==> src/rtl/sdram_req_pkg.sv <==
// Shared types for the SDRAM request queue: the buffered request entry,
// the issue-FSM state encoding and the controller read-data width.
package sdram_req_pkg;
  localparam int REQ_ADDR_WIDTH = 25;
  localparam int REQ_DATA_WIDTH = 16;
  localparam int CTRL_Q_WIDTH   = 32;

  typedef struct packed {
    logic                      we;
    logic [REQ_ADDR_WIDTH-1:0] addr;
    logic [REQ_DATA_WIDTH-1:0] data;
    logic [1:0]                byte_en;
  } sdram_req_t;

  typedef enum logic [1:0] {
    ST_IDLE      = 2'd0,
    ST_ISSUE     = 2'd1,
    ST_GUARD     = 2'd2,
    ST_WAIT_DONE = 2'd3
  } req_state_e;
endpackage

==> src/rtl/sdram_req_queue_if.sv <==
// Client request/response and controller port-0 signals of the request queue.
// Client handshake: a request transfers on a clock edge with req_valid && req_ready;
// req_valid and its payload must stay stable until that edge, req_ready never depends on req_valid.
interface sdram_req_queue_if
  import sdram_req_pkg::*;
#(
  parameter int ADDR_WIDTH = 25,
  parameter int DATA_WIDTH = 16
);
  logic                    req_valid;
  logic                    req_ready;
  logic                    req_we;
  logic [ADDR_WIDTH-1:0]   req_addr;
  logic [DATA_WIDTH-1:0]   req_data;
  logic [1:0]              req_byte_en;
  logic                    resp_valid;
  logic [CTRL_Q_WIDTH-1:0] resp_data;
  logic                    busy;
  logic                    ctrl_init_complete;
  logic                    ctrl_ready;
  logic [CTRL_Q_WIDTH-1:0] ctrl_q;
  logic [ADDR_WIDTH-1:0]   ctrl_addr;
  logic [DATA_WIDTH-1:0]   ctrl_data;
  logic [1:0]              ctrl_byte_en;
  logic                    ctrl_wr_req;
  logic                    ctrl_rd_req;

  // Client and controller side together (drives requests and controller status).
  modport master (
    output req_valid, req_we, req_addr, req_data, req_byte_en,
    output ctrl_init_complete, ctrl_ready, ctrl_q,
    input  req_ready, resp_valid, resp_data, busy,
    input  ctrl_addr, ctrl_data, ctrl_byte_en, ctrl_wr_req, ctrl_rd_req
  );

  modport slave (
    input  req_valid, req_we, req_addr, req_data, req_byte_en,
    input  ctrl_init_complete, ctrl_ready, ctrl_q,
    output req_ready, resp_valid, resp_data, busy,
    output ctrl_addr, ctrl_data, ctrl_byte_en, ctrl_wr_req, ctrl_rd_req
  );
endinterface

==> src/rtl/sdram_req_fifo.sv <==
// Show-ahead synchronous FIFO of request entries; the head is valid whenever empty is low.
module sdram_req_fifo
  import sdram_req_pkg::*;
#(
  parameter int DEPTH = 4
) (
  input  logic                         clk,
  input  logic                         reset_n,
  input  logic                         push,
  input  logic                         pop,
  input  sdram_req_t                   push_data,
  output sdram_req_t                   head,
  output logic                         full,
  output logic                         empty,
  output logic [$clog2(DEPTH+1)-1:0]   count
);
  localparam int PTR_W = $clog2(DEPTH);
  localparam int CNT_W = $clog2(DEPTH+1);

  sdram_req_t       mem [DEPTH];
  logic [PTR_W-1:0] wr_ptr;
  logic [PTR_W-1:0] rd_ptr;

  // Pointers wrap naturally because DEPTH is a power of two.
  always_ff @(posedge clk or negedge reset_n) begin
    if (!reset_n) begin
      wr_ptr <= '0;
      rd_ptr <= '0;
      count  <= '0;
    end else begin
      if (push) wr_ptr <= wr_ptr + PTR_W'(1);
      if (pop)  rd_ptr <= rd_ptr + PTR_W'(1);
      case ({push, pop})
        2'b10:   count <= count + CNT_W'(1);
        2'b01:   count <= count - CNT_W'(1);
        default: count <= count;
      endcase
    end
  end

  always_ff @(posedge clk) begin
    if (push) mem[wr_ptr] <= push_data;
  end

  assign head  = mem[rd_ptr];
  assign full  = (count == CNT_W'(DEPTH));
  assign empty = (count == '0);
endmodule

==> src/rtl/sdram_req_queue.sv <==
// Buffers client requests and issues them one at a time to the SDRAM controller's
// single-cycle request pulses, returning read data as a one-cycle response strobe.
module sdram_req_queue
  import sdram_req_pkg::*;
#(
  parameter int ADDR_WIDTH = 25,
  parameter int DATA_WIDTH = 16,
  parameter int DEPTH      = 4
) (
  input  logic              clk,
  input  logic              reset_n,
  sdram_req_queue_if.slave  bus,
  output logic [1:0]        dbg_state
);
  localparam logic [1:0] IDLE      = 2'(ST_IDLE);
  localparam logic [1:0] ISSUE     = 2'(ST_ISSUE);
  localparam logic [1:0] GUARD     = 2'(ST_GUARD);
  localparam logic [1:0] WAIT_DONE = 2'(ST_WAIT_DONE);

  logic [1:0]                 state;
  sdram_req_t                 push_entry;
  sdram_req_t                 head;
  logic                       full;
  logic                       empty;
  logic [$clog2(DEPTH+1)-1:0] count;
  logic                       push;
  logic                       issue;
  logic                       rd_pending;
  logic [ADDR_WIDTH-1:0]      addr_q;
  logic [DATA_WIDTH-1:0]      data_q;
  logic [1:0]                 byte_en_q;
  logic                       wr_req_q;
  logic                       rd_req_q;
  logic                       resp_valid_q;
  logic [CTRL_Q_WIDTH-1:0]    resp_data_q;

  assign push  = bus.req_valid && !full;
  assign issue = (state == IDLE) && !empty && bus.ctrl_init_complete && bus.ctrl_ready;

  always_comb begin
    push_entry         = '0;
    push_entry.we      = bus.req_we;
    push_entry.addr    = REQ_ADDR_WIDTH'(bus.req_addr);
    push_entry.data    = REQ_DATA_WIDTH'(bus.req_data);
    push_entry.byte_en = bus.req_byte_en;
  end

  sdram_req_fifo #(.DEPTH(DEPTH)) u_fifo (
    .clk       (clk),
    .reset_n   (reset_n),
    .push      (push),
    .pop       (issue),
    .push_data (push_entry),
    .head      (head),
    .full      (full),
    .empty     (empty),
    .count     (count)
  );

  // GUARD exists because the controller drops p0_ready one cycle late; ready is
  // only trusted again from WAIT_DONE onwards.
  always_ff @(posedge clk or negedge reset_n) begin
    if (!reset_n) begin
      state        <= IDLE;
      addr_q       <= '0;
      data_q       <= '0;
      byte_en_q    <= '0;
      wr_req_q     <= 1'b0;
      rd_req_q     <= 1'b0;
      rd_pending   <= 1'b0;
      resp_valid_q <= 1'b0;
      resp_data_q  <= '0;
    end else begin
      resp_valid_q <= 1'b0;
      case (state)
        IDLE: begin
          if (issue) begin
            state      <= ISSUE;
            addr_q     <= ADDR_WIDTH'(head.addr);
            data_q     <= head.we ? DATA_WIDTH'(head.data) : '0;
            byte_en_q  <= head.byte_en;
            wr_req_q   <= head.we;
            rd_req_q   <= !head.we;
            rd_pending <= !head.we;
          end
        end
        ISSUE: begin
          state    <= GUARD;
          wr_req_q <= 1'b0;
          rd_req_q <= 1'b0;
        end
        GUARD: state <= WAIT_DONE;
        default: begin
          if (bus.ctrl_ready) begin
            state      <= IDLE;
            rd_pending <= 1'b0;
            if (rd_pending) begin
              resp_valid_q <= 1'b1;
              resp_data_q  <= bus.ctrl_q;
            end
          end
        end
      endcase
    end
  end

  assign bus.req_ready    = !full;
  assign bus.busy         = (count != '0) || (state != IDLE);
  assign bus.resp_valid   = resp_valid_q;
  assign bus.resp_data    = resp_data_q;
  assign bus.ctrl_addr    = addr_q;
  assign bus.ctrl_data    = data_q;
  assign bus.ctrl_byte_en = byte_en_q;
  assign bus.ctrl_wr_req  = wr_req_q;
  assign bus.ctrl_rd_req  = rd_req_q;
  assign dbg_state        = state;
endmodule

==> src/flat_wrapper.sv <==
// flat-port wrapper written by rule: the top's interface ports become plain ports
module sdram_req_queue_flat import sdram_req_pkg::*;
#(
  parameter int ADDR_WIDTH = 25,
  parameter int DATA_WIDTH = 16,
  parameter int DEPTH      = 4
)
  (clk, reset_n, dbg_state, bus_req_valid, bus_req_we, bus_req_addr, bus_req_data, bus_req_byte_en, bus_ctrl_init_complete, bus_ctrl_ready, bus_ctrl_q, bus_req_ready, bus_resp_valid, bus_resp_data, bus_busy, bus_ctrl_addr, bus_ctrl_data, bus_ctrl_byte_en, bus_ctrl_wr_req, bus_ctrl_rd_req);
  sdram_req_queue_if #(.ADDR_WIDTH(ADDR_WIDTH), .DATA_WIDTH(DATA_WIDTH)) bus_i ();
  input  logic clk;
  input  logic reset_n;
  output logic [1:0] dbg_state;
  input wire logic [$bits(bus_i.req_valid)-1:0] bus_req_valid;
  input wire logic [$bits(bus_i.req_we)-1:0] bus_req_we;
  input wire logic [$bits(bus_i.req_addr)-1:0] bus_req_addr;
  input wire logic [$bits(bus_i.req_data)-1:0] bus_req_data;
  input wire logic [$bits(bus_i.req_byte_en)-1:0] bus_req_byte_en;
  input wire logic [$bits(bus_i.ctrl_init_complete)-1:0] bus_ctrl_init_complete;
  input wire logic [$bits(bus_i.ctrl_ready)-1:0] bus_ctrl_ready;
  input wire logic [$bits(bus_i.ctrl_q)-1:0] bus_ctrl_q;
  output wire logic [$bits(bus_i.req_ready)-1:0] bus_req_ready;
  output wire logic [$bits(bus_i.resp_valid)-1:0] bus_resp_valid;
  output wire logic [$bits(bus_i.resp_data)-1:0] bus_resp_data;
  output wire logic [$bits(bus_i.busy)-1:0] bus_busy;
  output wire logic [$bits(bus_i.ctrl_addr)-1:0] bus_ctrl_addr;
  output wire logic [$bits(bus_i.ctrl_data)-1:0] bus_ctrl_data;
  output wire logic [$bits(bus_i.ctrl_byte_en)-1:0] bus_ctrl_byte_en;
  output wire logic [$bits(bus_i.ctrl_wr_req)-1:0] bus_ctrl_wr_req;
  output wire logic [$bits(bus_i.ctrl_rd_req)-1:0] bus_ctrl_rd_req;
  assign bus_i.req_valid = bus_req_valid;
  assign bus_i.req_we = bus_req_we;
  assign bus_i.req_addr = bus_req_addr;
  assign bus_i.req_data = bus_req_data;
  assign bus_i.req_byte_en = bus_req_byte_en;
  assign bus_i.ctrl_init_complete = bus_ctrl_init_complete;
  assign bus_i.ctrl_ready = bus_ctrl_ready;
  assign bus_i.ctrl_q = bus_ctrl_q;
  assign bus_req_ready = bus_i.req_ready;
  assign bus_resp_valid = bus_i.resp_valid;
  assign bus_resp_data = bus_i.resp_data;
  assign bus_busy = bus_i.busy;
  assign bus_ctrl_addr = bus_i.ctrl_addr;
  assign bus_ctrl_data = bus_i.ctrl_data;
  assign bus_ctrl_byte_en = bus_i.ctrl_byte_en;
  assign bus_ctrl_wr_req = bus_i.ctrl_wr_req;
  assign bus_ctrl_rd_req = bus_i.ctrl_rd_req;
  sdram_req_queue #(.ADDR_WIDTH(ADDR_WIDTH), .DATA_WIDTH(DATA_WIDTH), .DEPTH(DEPTH)) u_core (.clk(clk), .reset_n(reset_n), .bus(bus_i), .dbg_state(dbg_state));
endmodule
==> config.mk <==
export PLATFORM = asap7
export DESIGN_NAME = sdram_req_queue_flat
export DESIGN_NICKNAME = d
export VERILOG_FILES = /design/src/rtl/sdram_req_pkg.sv /design/src/rtl/sdram_req_queue_if.sv /design/src/rtl/sdram_req_fifo.sv /design/src/rtl/sdram_req_queue.sv /design/src/flat_wrapper.sv
export SDC_FILE = /design/constraint.sdc
export NUM_CORES = 1
export LEC_CHECK = 0
export BUFFER_PORTS_ARGS = -buffer_cell BUFx2_ASAP7_75t_R
export CAP_MARGIN = 30
export CORE_MARGIN = 0.75
export CORE_UTILIZATION = 35
export CORNER = BC
export DETAILED_ROUTE_END_ITERATION = 8
export GPL_TIMING_DRIVEN = 0
export PLACE_DENSITY = 0.64
export RECOVER_POWER = 50
export SKIP_CTS_REPAIR_TIMING = 1
export SYNTH_ARGS = -nofsm -noshare
export SYNTH_HDL_FRONTEND = slang
export SYNTH_SLANG_ARGS = --single-unit
export TNS_END_PERCENT = 100
==> constraint.sdc <==
# times in ps, capacitances in fF
create_clock -name clk -period 190 [get_ports clk]
set_clock_uncertainty 10 [all_clocks]
set_input_delay 9.5 -clock clk [delete_from_list [all_inputs] [get_ports clk]]
set_output_delay 9.5 -clock clk [all_outputs]
set_load 3 [all_outputs]
==> results of run 1 <==
-- worst max-delay path: stages (launching register included) --
cell,delay (ps)
DFFASRHQNx1,42
BUFx6f,17
BUFx3,14
AO31x2,17
BUFx6f,17
OR3x1,24
BUFx6f,19
BUFx12f,16
AO21x1,15
-- power by group --
part	switching (W)	total (W)	internal, W
sequential	0.000443	0.00424	0.00380
clock	0.000756	0.00166	0.000908
combinational	0.00319	0.00619	0.00300
-- per-stage QoR --
step                setup TNS (ps)  utilization [%]  total power [W]  hold WS, ps
global placement             -3738             39.7          0.00976         14.3
CTS                          -3623             41.1           0.0115        -55.6
global route                 -2248             47.9           0.0124        0.609
floorplan                     -311                -          0.00875        -17.4
detailed placement           -3893             39.8          0.00981         14.6
finish                       -1354             47.9           0.0121         3.32
-- final timing paths --
path                                               startpoint                                   end  slack [ps]  cells after the start
min in group asynchronous                             reset_n  u_core.bus.ctrl_addr[17]$_DFFE_PN0P_           4                      6
min                                            bus_ctrl_ready       u_core.dbg_state[0]$_DFFE_PN0P_           3                      7
min reg2reg                u_core.bus.ctrl_rd_req$_DFFE_PN0P_    u_core.bus.ctrl_rd_req$_DFFE_PN0P_          30                      1
max in group asynchronous                             reset_n  u_core.bus.resp_data[26]$_DFFE_PN0P_          21                      8
max                        u_core.u_fifo.count[1]$_DFFE_PN0P_    u_core.u_fifo.mem[0][38]$_DFFE_PP_         -14                      8
max reg2reg                u_core.u_fifo.count[1]$_DFFE_PN0P_    u_core.u_fifo.mem[0][38]$_DFFE_PP_         -14                      8
-- cells by family (layout without fill, tap and decap cells) --
| family | Yosys count | count (layout) | share of synthesized area [%] |
|---|---|---|---|
| AOI/OAI and AO/OA | 372 | 372 | 22.0 |
| xor gates and xnor gates | 5 | 5 | 0.447 |
| buffers and inverters | 396 | 978 | 12.0 |
| DFF | 264 | 264 | 47.2 |
| other | 1 | 88 | 0.0244 |
| and+or+nand+nor | 345 | 345 | 18.3 |
-- sequential cells by signal, summed over array words and instances (netlist names) --
| name | cells |
|---|---|
| u_core.u_fifo.mem | 176 |
| u_core.bus.resp_data | 32 |
| u_core.bus.ctrl_addr | 25 |
| u_core.bus.ctrl_data | 16 |
| u_core.u_fifo.count | 3 |
| u_core.bus.ctrl_byte_en | 2 |
| u_core.dbg_state | 2 |
| u_core.u_fifo.rd_ptr | 2 |
| u_core.u_fifo.wr_ptr | 2 |
| u_core.bus.ctrl_rd_req | 1 |
| u_core.bus.ctrl_wr_req | 1 |
| u_core.bus.resp_valid | 1 |
| u_core.rd_pending | 1 |
-- placed cells by master (no fill, tap or decap), types with 3 or more instances in the layout --
cell type    synthesis  layout
AND2x2              35      34
AND4x1             133     133
AO21x1             173     173
AO21x2              10      10
BUFx12f              0      23
BUFx16f              0      14
BUFx2              112     569
BUFx3               15      51
BUFx4f               0      12
BUFx6f               2      36
BUFx8                0       4
DFFASRHQNx1         88      88
DFFHQNx1           176     176
INVx1              264     261
INVx3                0       3
NAND2x1             91      90
OA211x2             88      88
OA21x2              74      74
OA221x2             16      16
OR3x1               34      34
OR4x1               45      44
TIEHIx1              1      88
XNOR2x2              5       5
-- layout make-up --
| class | count | area share [%] |
|---|---|---|
| plain buffers | 128 | 6.29 |
| clock buffers | 28 | 2.62 |
| inverters | 267 | 4.89 |
| multi-input cells | 722 | 30.3 |
| flip-flops and latches | 264 | 34.8 |
| well taps | 166 | 1.99 |
| tie cells | 88 | 1.58 |
| repair buffers | 555 | 17.5 |
-- metal layers --
| metal | GRT usage [%] | wire length, µm | vias to the layer above |
|---|---|---|---|
| M1 | - | - | 5887 |
| M2 | 22.7 | 2010 | 8580 |
| M3 | 18.7 | 2620 | 1161 |
| M4 | 2.35 | 541 | 168 |
| M5 | 2.46 | 158 | 0 |
| M6 | 0 | 0 | 0 |
| M7 | 0 | 0 | - |
==> run_results.csv, run 1 <==
group,metric,value,unit
pwr,peakVddDrop,16.4,mV
pwr,power.density,49700,nW/µm²
placed_design,dp_slack,-30.7,ps
run,drv_cap,0,
synthesis,synth.distinct_cells,31,
synthesis,synth.yosys.warnings,1,
synthesis,post-synth-top-count-cell,"INVx1",
floorplan,dieArea,583,µm²
synthesis,synth_flop_cell,"DFFHQNx1",
grt,grt_pass1_wl,6.97,mm
routing,finalWirelength,5.33,mm
clock_network,cts_tree,"done",
synthesis,syn_area,180,µm²
synthesis,yosys.area.top_type,"DFFHQNx1",
sta,fmax,4.91,GHz
clock_network,cts-root-buf,"BUFx8",
sta,rsz0062_at_grt,"yes",
outcome,status,"complete, but fails checks",
synthesis,synth_seq_cells,264,
clock_network,clk_pin_slew,13,ps
layout,final-seq-area,84.7,µm²
clock_network,numCtsBuffers,16,
synthesis,syn_avg_cell_area,0.130,µm²
worst_setup_path,endpoint_kind,"register",
routing,first_pass_iters,4,
worst_setup_path,cp-start-kind,"register",
layout,fill_cells,2507,
worst_setup_path,worst-setup-path-type,"reg -> reg",
layout,layout.cells.non_filler,2218,
routing,drtIter0Drc,372,
synthesis,ys_seq_area_share,47.2,%
clock_network,cts_buffer_depth,3,
layout,fin_area,243,µm²
floorplan,die_y,24.2,µm
worst_setup_path,cp_data_required_time,238,ps
outcome,violations,"negative setup slack",
sta,drv_slew,0,
synthesis,synth_common_cells,"INVx1 (264), DFFHQNx1 (176), AO21x1 (173), AND4x1 (133), BUFx2 (112)",
grt,overflow,0,
sta,final-setup-viol-count,189,
sta,tightest_slew,124,ps
grt,grt_max_degree,33,
sta,fin_crit_sh,107,%
layout,antennaDiodeCount,0,
sta,relSlewSlack,61.1,%
routing,postRouteAntennaNets,0,
placed_design,post-place-cells,1800,
floorplan,initial_core_util,35.4,%
worst_setup_path,cp.arrival,252,ps
placed_design,place.gp.congestion,0.563,
layout,nNetsFinal,2123,
sta,period_minus_slack,204,ps
clock_network,clock_sinks,264,
floorplan,num_rows,83,
floorplan,coreArea,507,µm²
synthesis,postSynthCellCount,1383,
placed_design,placed_area,202,µm²
sta,hold_viol_final,0,
floorplan,ioPinCount,163,
placed_design,dp_hpwl,3.36,mm
routing,vias,15796,
clock_network,clock_latency,66,ps
synthesis,ys_async_sr_fraction,33.3,%
grt,track_usage,9.45,%
synthesis,yosys-top-cells-area,"DFFHQNx1 (29%), DFFASRHQNx1 (19%), AO21x1 (8.4%), AND4x1 (7.6%), INVx1 (6.4%)",
floorplan,die_x,24.2,µm
routing,routed_via_density,7.12,
clock_network,htreeDepth,1,
grt,grt_pass1_vias,12299,
pwr,leakage,143,nW
worst_setup_path,cp_max_fo,10,
hold_path,hold_path_class,"in -> reg",
layout,area_growth,35.4,%
layout,drive_gt1_share,46.4,%
layout,multi_input_area,73.6,µm²
placed_design,io_buffer_count,162,
routing,wl_per_cell,2.40,µm
sta,fin_ws,-13.7,ps
synthesis,yosys.area.top_type_share,28.6,%
routing,drc,0,
Power figures use the tool's default switching activity.
==> run 2: changes to the inputs <==
- BUFFER_PORTS_ARGS: -buffer_cell BUFx2_ASAP7_75t_R -> -buffer_cell BUFx3_ASAP7_75t_R
- CTS_CLUSTER_SIZE: unset -> 28
==> run 2 against run 1 <==
The flow still finishes with violations (negative setup slack). Sequential power is essentially flat. Final cell count grew 0.41%. Design area increased by 2.0%. Clock power is 10% higher. Combinational power rose by 3.9%. Sequential share of layout area shrank 0.70 points. Routed wire length up 1.7%. Global-route usage is essentially flat. Die area did not move. Via count increased by 0.90%. Total power grew 3.4%. Setup slack improved by 0.81 ps.
==> run_results.csv, run 2 (synthesis gave the netlist of run 1 again) <==
group,metric,value,unit
outcome,status,"complete, but fails checks",
outcome,violations,"negative setup slack",
routing,first_pass_iters,4,
routing,routed-wl-m3,2.69,mm
clock_network,clock_latency,67,ps
layout,nNetsFinal,2132,
clock_network,clock_sinks,264,
worst_setup_path,endpoint_kind,"register",
layout,drive_gt1_share,46.6,%
worst_setup_path,r2r-start,"u_core.u_fifo.count[0]$_DFFE_PN0P_",
layout,fin_area,248,µm²
layout,antennaDiodeCount,0,
placed_design,placed_area,204,µm²
routing,finalWirelength,5.42,mm
sta,relSlewSlack,32.8,%
layout,largest_reg_flops,176,
grt,grt_max_degree,56,
floorplan,die_y,24.2,µm
floorplan,num_rows,83,
worst_setup_path,cp_max_fo,10,
worst_setup_path,cpMostUsedCell,"BUFx6f",
floorplan,die_x,24.2,µm
worst_setup_path,path_buf_inv,4,
worst_setup_path,ff2ff_setup_slack,-13,ps
sta,fin_crit_sh,107,%
floorplan,dieArea,583,µm²
pwr,peakVddDrop,16.0,mV
clock_network,clk_pin_slew,15,ps
grt,grt_pass1_vias,12209,
placed_design,dp_hpwl,3.34,mm
routing,wl_per_cell,2.43,µm
layout,area_growth,38.1,%
placed_design,place.gp.congestion,0.562,
worst_setup_path,worst-setup-path-type,"reg -> reg",
routing,drc,0,
pwr,power.density,50400,nW/µm²
floorplan,coreArea,507,µm²
clock_network,numCtsBuffers,16,
layout,final_cell_mix,"BUFx2 (400), INVx1 (261), BUFx3 (215)",
placed_design,io_buffer_count,162,
layout,top_register,"u_core.u_fifo.mem",
worst_setup_path,cp_data_required_time,234,ps
routing,routed_via_density,7.16,
routing,drtIter0Drc,339,
run,drv_cap,0,
worst_setup_path,crit_slowest_cell,"DFFASRHQNx1",
worst_setup_path,startpoint,"u_core.u_fifo.count[0]$_DFFE_PN0P_",
routing,wl_m4,586,µm
clock_network,cts_buffer_depth,3,
worst_setup_path,crit_chain,"BUFx6f, INVx4, OA31x2, BUFx6f, BUFx6f, AND4x1, AO21x1",
sta,fmax,4.93,GHz
sta,hold-worst-slack,0.455,ps
sta,fin_ws,-12.9,ps
sta,tightest_slew,215,ps
sta,rsz0062_at_grt,"yes",
grt,grt_pass1_wl,6.96,mm
floorplan,initial_core_util,35.4,%
floorplan,ioPinCount,163,
worst_setup_path,crit_family,"buffers and inverters",
worst_setup_path,reg2reg_depth,7,
layout,final_common_cell,"BUFx2",
worst_setup_path,r2r_end,"u_core.u_fifo.mem[0][24]$_DFFE_PP_",
worst_setup_path,slowest_delay,43,ps
clock_network,cts_tree,"done",
pwr,leakage,149,nW
sta,final-setup-viol-count,225,
clock_network,htreeDepth,1,
grt,overflow,0,
worst_setup_path,cp.arrival,247,ps
sta,period_minus_slack,203,ps
worst_setup_path,cp-start-kind,"register",
routing,wl_m2,2.01,mm
sta,tns,-1560,ps
hold_path,hold_path_class,"in -> async",
sta,hold_viol_final,0,
sta,drv_slew,0,
routing,postRouteAntennaNets,0,
grt,track_usage,9.45,%
clock_network,cts-root-buf,"BUFx8",
layout,fill_cells,2448,
routing,vias,15938,
==> run 2: tightest hold or removal path, delay by kind of cell <==
kind                   cells  cell delay, ps
buffers and inverters      6              95
==> run 2: worst max path at each step <==
stage          depth (start not counted)  slack, ps                                    to
2_1_floorplan                          6         -5  u_core.bus.ctrl_data[10]$_DFFE_PN0P_
3_3_place_gp                           6        -31  u_core.bus.ctrl_data[15]$_DFFE_PN0P_
3_5_place_dp                           6        -33  u_core.bus.ctrl_data[13]$_DFFE_PN0P_
4_1_cts                                6        -38   u_core.bus.ctrl_data[8]$_DFFE_PN0P_
5_1_grt                                7        -17    u_core.u_fifo.mem[0][31]$_DFFE_PP_
6_report                               7        -13    u_core.u_fifo.mem[0][24]$_DFFE_PP_
==> run 2: cell type report <==
| class | count | area, µm² | share of cell area [%] |
|---|---|---|---|
| Inverter | 267 | 11.9 | 4.80 |
| Sequential cell | 264 | 84.7 | 34.1 |
| Tie cell | 88 | 3.85 | 1.55 |
| Clock inverter | 6 | 0.714 | 0.288 |
| Clock buffer | 22 | 6.68 | 2.69 |
| Buffer | 128 | 15.7 | 6.34 |
| Tap cell | 166 | 4.84 | 1.95 |
| Multi-Input combinational cell | 722 | 73.6 | 29.7 |
| Timing Repair Buffer | 564 | 46.1 | 18.6 |
==> run 2: power by group <==
group	internal, W	switching, W
Sequential	0.00380	0.000444
Clock	0.00102	0.000809
Combinational	0.00320	0.00323
==> run 2: per-stage QoR <==
step / instances / power (W) / setup WS (ps) / util [%]
after global placement: 1798 / 0.00990 / -30.8 / 40.2
after detailed placement: 1799 / 0.00994 / -33.4 / 40.2
after CTS: 1827 / 0.0117 / -38.0 / 41.7
final: 2227 / 0.0125 / -12.9 / 48.9
after floorplan: 1470 / 0.00875 / -5.22 / -
after global routing: 2227 / 0.0128 / -17.3 / 48.9
==> run 2: metal layers <==
layer  vias up  global-route usage (%)  part of all wire [%]
M1        5905                       -                     -
M2        8737                    22.7                    37
M3        1160                    18.8                    50
M4         136                    2.30                    11
M5           0                    2.34                   2.6
M6           0                       0                     0
M7           -                       0                     0
==> run 3: changes to the inputs <==
- CORE_UTILIZATION: 35 -> 40
- PLACE_DENSITY: 0.64 -> 0.7
==> run 3 against run 2 <==
Clock power hardly changed. Core utilization is 8.8 points higher. Non-clock buffer count is 63 higher. The flow finishes with violations (negative hold slack, negative setup slack). Routed wire length is 0.33% higher. Clock-buffer cell count is 33 higher. Via count is 2.7% higher. Final cell count is 3.6% higher. Register-to-register slack worse by 9.7 ps. Sequential share of layout area is 1.3 points lower. Maximum frequency is 4.6% lower. Die area is 12% lower. Sequential power hardly changed. Largest power group unchanged.
==> run_results.csv, run 3 (synthesis gave the netlist of run 1 again) <==
group,metric,value,unit
outcome,status,"complete, but fails checks",
outcome,violations,"negative hold slack, negative setup slack",
layout,largest_reg_flops,176,
routing,wl_per_cell,2.36,µm
worst_setup_path,startpoint,"u_core.u_fifo.count[1]$_DFFE_PN0P_",
worst_setup_path,cp_max_fo,10,
sta,fin_crit_sh,112,%
routing,postRouteAntennaNets,0,
worst_setup_path,r2r_end,"u_core.u_fifo.mem[0][26]$_DFFE_PP_",
layout,antennaDiodeCount,0,
clock_network,numCtsBuffers,30,
clock_network,clk_pin_slew,13,ps
grt,overflow,0,
worst_setup_path,cp-start-kind,"register",
floorplan,coreArea,446,µm²
sta,hold-worst-slack,-41.4,ps
clock_network,htreeDepth,1,
placed_design,dp_hpwl,3.23,mm
floorplan,die_y,22.7,µm
pwr,power.total,0.0128,W
worst_setup_path,r2r-start,"u_core.u_fifo.count[1]$_DFFE_PN0P_",
sta,drv_slew,0,
clock_network,cts_tree,"done",
floorplan,dieArea,515,µm²
worst_setup_path,worst-setup-path-type,"reg -> reg",
routing,wl_m2,1.97,mm
routing,vias,16362,
sta,fmax,4.70,GHz
clock_network,cts_buffer_depth,3,
layout,fill_cells,2197,
worst_setup_path,endpoint_kind,"register",
sta,rsz0062_at_grt,"yes",
routing,routed-wl-m3,2.67,mm
sta,final-setup-viol-count,258,
placed_design,placed_area,204,µm²
layout,area_growth,43.4,%
sta,tns,-3187,ps
clock_network,clock_sinks,264,
layout,top_register,"u_core.u_fifo.mem",
clock_network,clock_latency,80,ps
layout,fin_area,258,µm²
worst_setup_path,setup.worst_path.end,"u_core.u_fifo.mem[0][26]$_DFFE_PP_",
layout,nNetsFinal,2209,
floorplan,die_x,22.7,µm
floorplan,initial_core_util,40.3,%
worst_setup_path,cp.arrival,274,ps
layout,final_cell_mix,"BUFx2 (445), INVx1 (260), BUFx3 (209)",
pwr,peakVddDrop,15.3,mV
sta,period_minus_slack,213,ps
floorplan,num_rows,78,
placed_design,io_buffer_count,162,
pwr,power.density,49500,nW/µm²
layout,drive_gt1_share,49.1,%
grt,grt_pass1_vias,12487,
worst_setup_path,reg2reg_depth,7,
routing,wl_m4,630,µm
sta,tightest_slew,216,ps
worst_setup_path,ff2ff_setup_slack,-23,ps
layout,final_common_cell,"BUFx2",
sta,hold_viol_final,12,
sta,fin_ws,-22.6,ps
pwr,leakage,160,nW
grt,grt_max_degree,56,
run,drv_cap,0,
clock_network,cts-root-buf,"BUFx4",
routing,first_pass_iters,6,
routing,drc,0,
sta,relSlewSlack,32.6,%
grt,track_usage,10.6,%
routing,drtIter0Drc,346,
grt,grt_pass1_wl,6.93,mm
hold_path,hold_path_class,"in -> reg",
routing,finalWirelength,5.44,mm
floorplan,ioPinCount,163,
placed_design,place.gp.congestion,0.578,
routing,routed_via_density,7.09,
worst_setup_path,cp_data_required_time,251,ps
[run 3: changes by cell type in the layout (fill, tap and decap cells not counted), moves of 6 or more]
cell     delta
BUFx8      +29
BUFx16f    -14
AND2x4      +8
BUFx12f    +10
BUFx6f     +24
AND2x2      -8
BUFx4f      +6
BUFx2      +45
BUFx3       -6
[run 3: per-stage QoR]
stage	worst slack [ps]	std cells	util [%]
final	-22.6	2308	57.8
after global routing	-27.1	2308	57.8
after CTS	-36.4	1845	47.5
after detailed placement	-31.5	1789	45.7
after global placement	-30.1	1788	45.6
after floorplan	-5.22	1470	-
[run 3: how the worst min path moves through the flow]
stage | slack, ps | to | start | depth (start not counted)
2_1_floorplan | -17 | u_core.bus.ctrl_addr[0]$_DFFE_PN0P_ | reset_n | 0
3_3_place_gp | 14 | u_core.bus.resp_data[10]$_DFFE_PN0P_ | bus_ctrl_q[10] | 2
3_5_place_dp | 12 | u_core.bus.ctrl_addr[16]$_DFFE_PN0P_ | reset_n | 1
4_1_cts | -73 | u_core.bus.ctrl_addr[20]$_DFFE_PN0P_ | reset_n | 1
5_1_grt | -47 | u_core.bus.resp_data[14]$_DFFE_PN0P_ | bus_ctrl_q[14] | 4
6_report | -41 | u_core.bus.resp_data[1]$_DFFE_PN0P_ | bus_ctrl_q[1] | 4
[run 3: power breakdown]
| group | switching (W) | total, W | internal, W |
|---|---|---|---|
| clock | 0.000761 | 0.00180 | 0.00104 |
| sequential | 0.000453 | 0.00426 | 0.00380 |
| combinational | 0.00330 | 0.00670 | 0.00340 |
[run 3: critical path: stages, from the launching register on]
cell and delay, ps:
DFFASRHQNx1 43, BUFx6f 18, INVx2 9, OA31x2 31, BUFx6f 24, BUFx3 24, AND4x1 24, AO21x1 13
[run 3: final cells by class]
cell class	count	area [µm²]	area share [%]
Buffer	128	17.6	6.84
Multi-Input combinational cell	722	74.4	28.9
Inverter	267	12.0	4.64
Tap cell	156	4.55	1.77
Sequential cell	264	84.7	32.9
Clock inverter	1	0.0437	0.0170
Timing Repair Buffer	627	52.4	20.3
Tie cell	88	3.85	1.49
Clock buffer	55	8.00	3.11
[run 3: routing by layer]
metal,global-route usage (%),share of wire (%),up-vias
M4,3.01,12,187
M3,20.6,49,1272
M1,-,-,6072
M5,2.86,3.1,0
M7,0,0,-
M6,0,0,0
M2,25.8,36,8831
